$ cat src/rtl/serdes_rx_deframer_if.sv
// rtl/serdes_rx_deframer_if.sv - Valid/ready word port between the deframer and its parallel consumer.
interface serdes_rx_deframer_if #(
    parameter int DATA_W = 8
) ();
    logic [DATA_W-1:0] rx_data;
    logic              rx_valid;
    logic              rx_ready;

    modport master (
        output rx_data,
        output rx_valid,
        input  rx_ready
    );

    modport slave (
        input  rx_data,
        input  rx_valid,
        output rx_ready
    );
endinterface

$ cat src/rtl/serdes_rx_deframer.sv
// rtl/serdes_rx_deframer.sv - Serial start/data/stop frame receiver presenting words on a valid/ready port.
// Optional even-parity bit between data and stop is enabled by SERDES_RX_PARITY_EN.
module serdes_rx_deframer #(
    parameter int DATA_W = 8
) (
    input  logic                 clk,
    input  logic                 rst_n,
    input  logic                 serial_in,
    serdes_rx_deframer_if.master rx_if,
    output logic                 rx_busy,
    output logic                 frame_err,
`ifdef SERDES_RX_PARITY_EN
    output logic                 parity_err,
`endif
    output logic                 overrun
);
    localparam int CNT_W = (DATA_W > 1) ? $clog2(DATA_W) : 1;
    localparam logic [CNT_W-1:0] LAST_BIT = CNT_W'(DATA_W - 1);

`ifdef SERDES_RX_PARITY_EN
    typedef enum logic [2:0] {S_IDLE, S_DATA, S_PARITY, S_STOP, S_WAIT_IDLE} state_t;
`else
    typedef enum logic [1:0] {S_IDLE, S_DATA, S_STOP, S_WAIT_IDLE} state_t;
`endif

    state_t            r_state;
    state_t            w_next;
    logic [CNT_W-1:0]  r_cnt;
    logic [DATA_W-1:0] r_shift;
    logic [DATA_W-1:0] r_data;
    logic              r_valid;
    logic              r_frame_err;
    logic              r_overrun;
    logic              w_stop_edge;
    logic              w_good_stop;
    logic              w_accept;
    logic              w_par_bad;
`ifdef SERDES_RX_PARITY_EN
    logic              r_par_bit;
    logic              r_parity_err;
`endif

    always_comb begin
        w_next = r_state;
        case (r_state)
            S_IDLE:      if (!serial_in) w_next = S_DATA;
`ifdef SERDES_RX_PARITY_EN
            S_DATA:      if (r_cnt == LAST_BIT) w_next = S_PARITY;
            S_PARITY:    w_next = S_STOP;
`else
            S_DATA:      if (r_cnt == LAST_BIT) w_next = S_STOP;
`endif
            S_STOP:      w_next = serial_in ? S_IDLE : S_WAIT_IDLE;
            // A held-low break line parks here instead of looking like a new start bit.
            S_WAIT_IDLE: if (serial_in) w_next = S_IDLE;
            default:     w_next = S_IDLE;
        endcase
    end

    always_comb begin
        w_stop_edge = (r_state == S_STOP);
        w_accept    = r_valid && rx_if.rx_ready;
`ifdef SERDES_RX_PARITY_EN
        w_par_bad   = (^r_shift) ^ r_par_bit;
`else
        w_par_bad   = 1'b0;
`endif
        w_good_stop = w_stop_edge && serial_in && !w_par_bad;
    end

    always_ff @(posedge clk or negedge rst_n) begin
        if (!rst_n) begin
            r_state <= S_IDLE;
        end else begin
            r_state <= w_next;
        end
    end

    always_ff @(posedge clk or negedge rst_n) begin
        if (!rst_n) begin
            r_cnt        <= '0;
            r_shift      <= '0;
            r_data       <= '0;
            r_valid      <= 1'b0;
            r_frame_err  <= 1'b0;
            r_overrun    <= 1'b0;
`ifdef SERDES_RX_PARITY_EN
            r_par_bit    <= 1'b0;
            r_parity_err <= 1'b0;
`endif
        end else begin
            r_frame_err <= w_stop_edge && !serial_in;
`ifdef SERDES_RX_PARITY_EN
            r_parity_err <= w_stop_edge && serial_in && w_par_bad;
            if (r_state == S_PARITY) r_par_bit <= serial_in;
`endif
            if (r_state == S_IDLE) begin
                r_cnt <= '0;
            end else if (r_state == S_DATA) begin
                r_shift[r_cnt] <= serial_in;
                if (r_cnt != LAST_BIT) r_cnt <= r_cnt + 1'b1;
            end
            // A same-edge accept frees the slot, so the new word replaces the old one without overrun.
            if (w_good_stop && (!r_valid || rx_if.rx_ready)) begin
                r_data  <= r_shift;
                r_valid <= 1'b1;
            end else begin
                if (w_accept) r_valid <= 1'b0;
                if (w_good_stop) r_overrun <= 1'b1;
            end
        end
    end

    assign rx_if.rx_data  = r_data;
    assign rx_if.rx_valid = r_valid;
    assign rx_busy        = (r_state != S_IDLE);
    assign frame_err      = r_frame_err;
    assign overrun        = r_overrun;
`ifdef SERDES_RX_PARITY_EN
    assign parity_err     = r_parity_err;
`endif
endmodule

$ cat src/flat_wrapper.sv
// flat-port wrapper written by rule: the top's interface ports become plain ports
module serdes_rx_deframer_flat 
#(
    parameter int DATA_W = 8
)
  (clk, rst_n, serial_in, rx_busy, frame_err, overrun, rx_if_rx_data, rx_if_rx_valid, rx_if_rx_ready);
  serdes_rx_deframer_if #(.DATA_W(DATA_W)) rx_if_i ();
  input  logic clk;
  input  logic rst_n;
  input  logic serial_in;
  output logic rx_busy;
  output logic frame_err;
  output logic overrun;
  output wire logic [$bits(rx_if_i.rx_data)-1:0] rx_if_rx_data;
  output wire logic [$bits(rx_if_i.rx_valid)-1:0] rx_if_rx_valid;
  input wire logic [$bits(rx_if_i.rx_ready)-1:0] rx_if_rx_ready;
  assign rx_if_rx_data = rx_if_i.rx_data;
  assign rx_if_rx_valid = rx_if_i.rx_valid;
  assign rx_if_i.rx_ready = rx_if_rx_ready;
  serdes_rx_deframer #(.DATA_W(DATA_W)) u_core (.clk(clk), .rst_n(rst_n), .serial_in(serial_in), .rx_if(rx_if_i), .rx_busy(rx_busy), .frame_err(frame_err), .overrun(overrun));
endmodule
$ cat config.mk
export PLATFORM = asap7
export DESIGN_NAME = serdes_rx_deframer_flat
export DESIGN_NICKNAME = d
export VERILOG_FILES = /design/src/rtl/serdes_rx_deframer_if.sv /design/src/rtl/serdes_rx_deframer.sv /design/src/flat_wrapper.sv
export SDC_FILE = /design/constraint.sdc
export NUM_CORES = 1
export LEC_CHECK = 0
export ABC_AREA = 1
export BUFFER_PORTS_ARGS = -buffer_cell BUFx2_ASAP7_75t_R
export CAP_MARGIN = 10
export CELL_PAD_IN_SITES_DETAIL_PLACEMENT = 0
export CELL_PAD_IN_SITES_GLOBAL_PLACEMENT = 1
export CORE_MARGIN = 2
export CORE_UTILIZATION = 40
export CORNER = TC
export DETAILED_ROUTE_END_ITERATION = 16
export GPL_ROUTABILITY_DRIVEN = 0
export PLACE_DENSITY = 0.71
export SYNTH_ARGS = -nofsm -noshare
export SYNTH_HDL_FRONTEND = slang
export SYNTH_SLANG_ARGS = --single-unit
$ cat constraint.sdc
# times in ps, capacitances in fF
create_clock -name clk -period 364 [get_ports clk]
set_input_delay 18.2 -clock clk [delete_from_list [all_inputs] [get_ports clk]]
set_output_delay 18.2 -clock clk [all_outputs]
set_load 1 [all_outputs]
==> results of run 1 <==
## critical path: cells and delay by family (launching register included)
kind	cells	cell delay (ps)
buf+inv	1	30
flops	1	124
simple gates	1	50
## worst paths after layout
check                                                to  cells after the start               from  slack [ps]
worst max-delay path                            rx_busy                      2  u_core.r_state[1]          91
worst min-delay path                     u_core.overrun                      3              rst_n           6
worst max register to register  u_core.rx_if.rx_data[1]                      4  u_core.r_state[1]         105
worst min register to register           u_core.overrun                      2     u_core.overrun          66
max in group asynchronous             u_core.r_shift[1]                      3              rst_n         328
min in group clk                         u_core.overrun                      3     rx_if_rx_ready          13
## power by group through the flow
| stage | registers (uW) | logic (uW) | clock network (uW) |
|---|---|---|---|
| finish | 170 | 221 | 41.6 |
| global route | 174 | 237 | 45.8 |
| CTS | 171 | 226 | 43.2 |
| detailed placement | 174 | 225 | 0 |
| global placement | 174 | 224 | 0 |
| floorplan | 144 | 236 | 0 |
## flip-flops by register name, indices dropped and copies added, names as in the netlist
register               flops
u_core.frame_err           1
u_core.overrun             1
u_core.r_cnt               3
u_core.r_shift             8
u_core.r_state             2
u_core.rx_if.rx_data       8
u_core.rx_if.rx_valid      1
## layer usage
layer / GRT usage / routed length (um)
M2: 0.0751 / 151
M3: 0.0586 / 149
M4: 0.0107 / 16
M5: 0.0101 / 6
M6: 0 / 0
M7: 0 / 0
## cell families after synthesis
group / count (synthesis)
other: 1
flip-flops: 24
buffers and inverters: 38
AND/OR/NAND/NOR: 58
AO/OA/AOI/OAI: 25
## cell usage after synthesis (2+ instances only)
master	n	area, sq um
AND2x2	4	0.350
AO21x1	3	0.262
INVx1	26	1.14
AOI21x1	16	1.87
NOR3x1	16	2.57
NAND3x1	4	0.642
NAND2x1	7	0.612
NOR2x2	9	1.31
DFFASRHQNx1	24	9.10
OAI21x1	6	0.700
NOR2x1	15	1.31
BUFx6f	2	0.292
INVx2	4	0.233
## what timing repair did
| item | 4_1_cts | 5_1_grt |
|---|---|---|
| resized for setup | 0 | 0 |
| endpoints found under the setup margin | 0 | 0 |
| setup buffers | 0 | 0 |
| hold buffers | 3 | 0 |
| endpoints found under the hold margin | 25 | 0 |
## cell type report
type / count / area (sq um) / share of cell area
clock buffers: 4 / 0.394 / 0.0156
inverters: 32 / 1.63 / 0.0646
multi-input cells: 83 / 10.3 / 0.407
flip-flops and latches: 24 / 9.10 / 0.360
well taps: 52 / 1.52 / 0.0599
tie cells: 24 / 1.05 / 0.0415
repair buffers: 18 / 1.31 / 0.0519
## metrics by stage
step                      power (uW)  hold WS, ps
after global routing             456         5.88
after floorplan                  380        -2.96
after CTS                        440         6.02
after detailed placement         399         38.9
final                            433         6.35
after global placement           398         39.1
==> reports/metrics.yaml, run 1 <==
crit_arrival_ps: 255
place_ws_ps: 111
layout-drive-gt1-share: 0.232
end_kind: "output pin"
cts_tree: "built"
synth.ff_latch_count: 24
num_antenna_cells: 0
start_util: 0.430
worst_pin_slew_ps: 143
post-dp-hpwl_um: 259
clockPowerShare: 0.096
synth-seq-area-share: 0.411
slew_violations: 0
fillCellCount: 272
timing.final.crit_share: 0.749
place_inst: 230
hold_viol_final: 0
fp.dieArea_sq_um: 131
drc: 0
required_ps: 346
clock_path_buffers: 2
core_area_sq_um: 51.6
power.density_mw_per_mm2: 17100
fin_cells: 237
cpPeakStageDelay_ps: 124
synth_cell_type_count: 23
root_buffer: "BUFx2"
synth_comb_area_leader: "simple AND/OR/NAND/NOR gates"
final_common_cell: "INVx1"
setup_slack_ps: 91.2
worstHoldPathType: "input pin to async pin"
p_comb_frac: 0.511
crit_fanout: 8
p_leak_uw: 0.0138
wl_per_cell_um: 1.36
syn_avg_cell_area_sq_um: 0.152
flow.area_growth_from_synthesis_pct: 14.2
cts.sinks: 24
synth_xor_xnor_area_share: 0
grt_pass1_wl_um: 552
htree_num_levels: 1
power_switching_share: 0.464
rsz0062_at_grt: "false"
vias: 1237
synth_compound_area_frac: 0.128
fin_tns_setup_ps: 0
io_buffers: 15
dpl-instance-area_sq_um: 24.7
period_needed_ps: 273
final_cell_area_sq_um: 25.3
grt_pass1_vias: 1163
avgViaCountPerCell: 5.22
clock_skew_ps: 4.92
grt_start_max_net_pins: 25
wirelength_um: 323
power.switching_uw: 201
share_seq_of_total_power: 0.393
ant_nets: 0
yosys_most_used_dff: "DFFASRHQNx1"
slew_headroom: 0.552
layout_common_cells: "INVx1 (26), DFFASRHQNx1 (24), TIEHIx1 (24)"
cts_buffers: 3
crit_path_cell_trace: "NAND2x1, BUFx2"
internal_power_uw: 232
outcome: "complete, no violations"
die_y_um: 11.4
yosys.area_share.simple: 0.337
vdd_drop_max_uv: 3180
maxCapViolations: 0
crit_type: "register to output pin"
track_usage: 0.0317
finalSetupViolCount: 0
cp_slowest_cell: "DFFASRHQNx1"
clk_pin_slew_worst_paths_ps: 42
overflow: 0
insertion_delay_ps: 50
final_util: 0.491
first_pass_iters: 2
drtIter0Drc: 30
startpoint_type: "register"
dieWidth_um: 11.4
netlist_area_sq_um: 22.1
synthAdderAreaFrac: 0
synth_cells: 146
final_nets: 190
fmax_mhz: 3670
ys_async_sr_fraction: 1.00
ios: 16
row_count: 26
synth_warnings: 1
Note: power is estimated with default switching activity, not from simulation.
==> run 2: changes to the inputs <==
- clock period: 364 -> 270 ps (I/O delays scaled with it)
==> reports/metrics.yaml, run 2 (same netlist as run 1, synthesis figures left out) <==
finalSetupViolCount: 0
layout-drive-gt1-share: 0.245
outcome: "complete, no violations"
num_antenna_cells: 0
avgViaCountPerCell: 5.22
final_nets: 193
clk_pin_slew_worst_paths_ps: 43
first_pass_iters: 2
required_ps: 257
root_buffer: "BUFx2"
clock_path_buffers: 2
hold_viol_final: 0
ios: 16
p_comb_frac: 0.548
flow.area_growth_from_synthesis_pct: 14.9
grt_start_max_net_pins: 25
final_common_cell: "INVx1"
regToRegSetupSlack_ps: 38
finalPower_uw: 584
rr_worst_depth: 5
track_usage: 0.0331
insertion_delay_ps: 51
worst_pin_slew_ps: 105
dieWidth_um: 11.4
share_seq_of_total_power: 0.373
core_area_sq_um: 51.6
cts_resized: 0
crit_path_end: "rx_busy"
post-dp-hpwl_um: 272
clock_skew_ps: 5.27
cts_tree: "built"
ant_nets: 0
startpoint_type: "register"
fin_tns_setup_ps: 0
grt_pass1_wl_um: 577
power.density_mw_per_mm2: 22900
vias: 1253
wl_per_cell_um: 1.39
hold_buffers: 3
maxCapViolations: 0
wirelength_um: 333
drc: 0
cts_buffers: 3
vdd_drop_max_uv: 4020
internal_power_uw: 308
htree_num_levels: 1
worstHoldPathType: "input pin to async pin"
period_needed_ps: 234
crit_type: "register to output pin"
io_buffers: 15
end_kind: "output pin"
overflow: 0
fp.dieArea_sq_um: 131
clockPowerShare: 0.080
timing.final.crit_share: 0.865
crit_arrival_ps: 220
drtIter0Drc: 50
postCtsSetupRepairBufs: 0
grt_pass1_vias: 1218
p_leak_uw: 0.0141
slew_headroom: 0.671
slew_violations: 0
power.switching_uw: 276
r2r_end: "u_core.r_shift[5]"
cts.sinks: 24
power_switching_share: 0.473
start_util: 0.430
die_y_um: 11.4
crit_fanout: 7
layout_common_cells: "INVx1 (26), DFFASRHQNx1 (24), TIEHIx1 (24)"
fmax_mhz: 4280
rsz0062_at_grt: "false"
row_count: 26
timing.rr.start: "u_core.r_cnt[1]"
startpoint: "u_core.r_state[0]"
-- run 2: cell count changes in the layout (fill, tap and decap cells not counted) --
cell / previous run / this run
BUFx3: 0 / 3
BUFx8: 1 / 0
INVx3: 1 / 2
-- run 2: metal layers --
layer	track usage	share of wire	wire, um	vias to the layer above
M2	0.0781	0.45	150	703
M1	-	-	-	504
M3	0.0645	0.48	161	38
M7	0	0	0	-
M5	0.00827	0.018	6	0
M4	0.00955	0.045	15	8
M6	0	0	0	0
-- run 2: area by class of cell --
class / instances / area [sq um]
Tap cell: 52 / 1.52
Clock buffer: 3 / 0.219
Timing Repair Buffer: 21 / 1.57
Sequential cell: 24 / 9.10
Fill cell: 281 / 26.1
Multi-Input combinational cell: 83 / 10.3
Tie cell: 24 / 1.05
Clock inverter: 1 / 0.0729
Inverter: 32 / 1.63
-- run 2: worst min-delay path by stage --
stage,startpoint,endpoint,slack [ps],cells past startpoint
6_report,rst_n,u_core.rx_if.rx_data[6],2,3
4_1_cts,rst_n,u_core.rx_if.rx_data[6],3,3
2_1_floorplan,rst_n,u_core.frame_err,-8,0
3_3_place_gp,rst_n,u_core.overrun,34,1
5_1_grt,rst_n,u_core.rx_if.rx_data[6],3,3
3_5_place_dp,rst_n,u_core.overrun,35,1
-- run 2: through the flow --
step	hold WS [ps]	worst slack, ps	instances	instance area (sq um)	util
global placement	34.2	39.0	233	24.9	0.484
detailed placement	35.2	39.3	233	24.9	0.484
CTS	2.62	32.8	240	25.5	0.494
finish	2.34	36.5	240	25.5	0.494
floorplan	-7.66	75.5	169	23.2	-
global route	3.04	27.4	240	25.5	0.494
-- run 2: critical path, cell delays in order (launching register included) --
cell	delay (ps)
DFFASRHQNx1	103
NAND2x1	39
BUFx2	28
-- run 2: power by group through the flow --
stage,Clock (uW),Sequential (uW),Combinational [uW]
CTS,48.1,218,325
global placement,0,222,321
finish,46.4,218,320
detailed placement,0,223,324
global route,51.0,221,341
floorplan,0,195,318
==> run 3: changes to the inputs <==
- CORE_UTILIZATION: 40 -> 28
- PLACE_DENSITY: 0.71 -> 0.55
==> reports/metrics.yaml, run 3 (same netlist as run 1, synthesis figures left out) <==
outcome: "complete, no violations"
slew_headroom: 0.654
rsz0062_at_grt: "false"
clock_path_buffers: 2
grt_start_max_net_pins: 25
postCtsSetupRepairBufs: 0
layout-drive-gt1-share: 0.249
grt_pass1_wl_um: 603
cts_tree: "built"
dr_wl_m4_um: 23
cp.depth: 3
ant_nets: 0
layout_common_cells: "INVx1 (26), DFFASRHQNx1 (24), TIEHIx1 (24)"
startpoint_type: "register"
avgViaCountPerCell: 4.92
cts.sinks: 24
cts_buffers: 3
cp_num_buf_inv: 2
cpPeakStageDelay_ps: 98
die_y_um: 12.9
overflow: 0
worst_pin_slew_ps: 111
crit_path_end: "rx_busy"
clock_skew_ps: 5.20
power.density_mw_per_mm2: 22700
flow.area_growth_from_synthesis_pct: 16.9
track_usage: 0.0283
cp_slowest_cell: "DFFASRHQNx1"
insertion_delay_ps: 51
crit_type: "register to output pin"
period_needed_ps: 252
final_util: 0.340
rr_worst_depth: 5
timing.rr.start: "u_core.r_cnt[1]"
core_area_sq_um: 76.0
grt_pass1_vias: 1238
worstHoldPathType: "input pin to async pin"
crit_fanout: 6
finalSetupViolCount: 0
root_buffer: "BUFx2"
ios: 16
final_nets: 194
first_pass_iters: 2
dieWidth_um: 12.9
wirelength_um: 359
drtIter0Drc: 22
cts_resized: 0
wl_m2_um: 155
num_antenna_cells: 0
regToRegSetupSlack_ps: 41
crit_arrival_ps: 239
final_common_cell: "INVx1"
htree_num_levels: 1
fmax_mhz: 3960
wl_per_cell_um: 1.42
clk_pin_slew_worst_paths_ps: 45
fillCellCount: 403
hold_buffers: 3
p_leak_uw: 0.0142
r2r_end: "u_core.r_shift[5]"
fp.dieArea_sq_um: 166
start_util: 0.291
wl_m3_um: 173
end_kind: "output pin"
vias: 1245
hold_viol_final: 0
post-dp-hpwl_um: 287
slew_violations: 0
fin_tns_setup_ps: 0
crit_path_cell_trace: "BUFx3, NAND2x1, BUFx2"
maxCapViolations: 0
row_count: 32
io_buffers: 15
vdd_drop_max_uv: 3390
startpoint: "u_core.r_state[0]"
drc: 0
required_ps: 257
cpLargestDelayFamily: "flip-flops"
timing.final.crit_share: 0.935
-- run 3: tightest hold or removal path, stage by stage --
cell   delay (ps)
BUFx2          13
BUFx2          16
BUFx2          53
-- run 3: layer usage --
layer | GRT usage | vias to the layer above | part of all wire
M1 | - | 506 | -
M2 | 0.0636 | 705 | 0.43
M3 | 0.0563 | 28 | 0.48
M4 | 0.0120 | 6 | 0.064
M5 | 0.00539 | 0 | 0.019
M6 | 0 | 0 | 0
M7 | 0 | - | 0
-- run 3: cell type report --
cell class	count	area (sq um)	share of cell area
inverters	32	1.63	0.0631
clock inverters	1	0.0729	0.00282
repair buffers	22	1.66	0.0642
multi-input cells	83	10.3	0.398
flip-flops and latches	24	9.10	0.351
clock buffers	3	0.219	0.00845
well taps	64	1.87	0.0721
tie cells	24	1.05	0.0405
-- run 3: per-stage QoR --
step	instances	instance area (sq um)	total power (uW)	worst slack, ps	hold slack [ps]
2_1_floorplan	169	23.2	512	75.5	-7.66
3_3_place_gp	246	25.4	549	47.9	35.0
3_5_place_dp	246	25.4	551	42.7	35.7
4_1_cts	253	25.9	598	15.1	1.60
5_1_grt	253	25.9	619	6.09	3.16
6_report	253	25.9	588	17.5	0.772
-- run 3: worst min path at each step --
stage                     startpoint                end  slack [ps]
after floorplan                rst_n   u_core.frame_err          -8
after global placement         rst_n    u_core.r_cnt[0]          35
after detailed placement       rst_n    u_core.r_cnt[0]          36
after CTS                      rst_n    u_core.r_cnt[0]           2
after global routing           rst_n  u_core.r_shift[2]           3
final                          rst_n    u_core.r_cnt[0]         0.8
-- run 3: where the power goes --
group | total [uW] | switching (uW) | leakage (uW) | internal, uW
combinational | 327 | 205 | 0.00958 | 122
sequential | 213 | 38.4 | 0.00430 | 175
clock | 47.7 | 34.5 | 0.000281 | 13.2
total | 588 | 278 | 0.0142 | 310
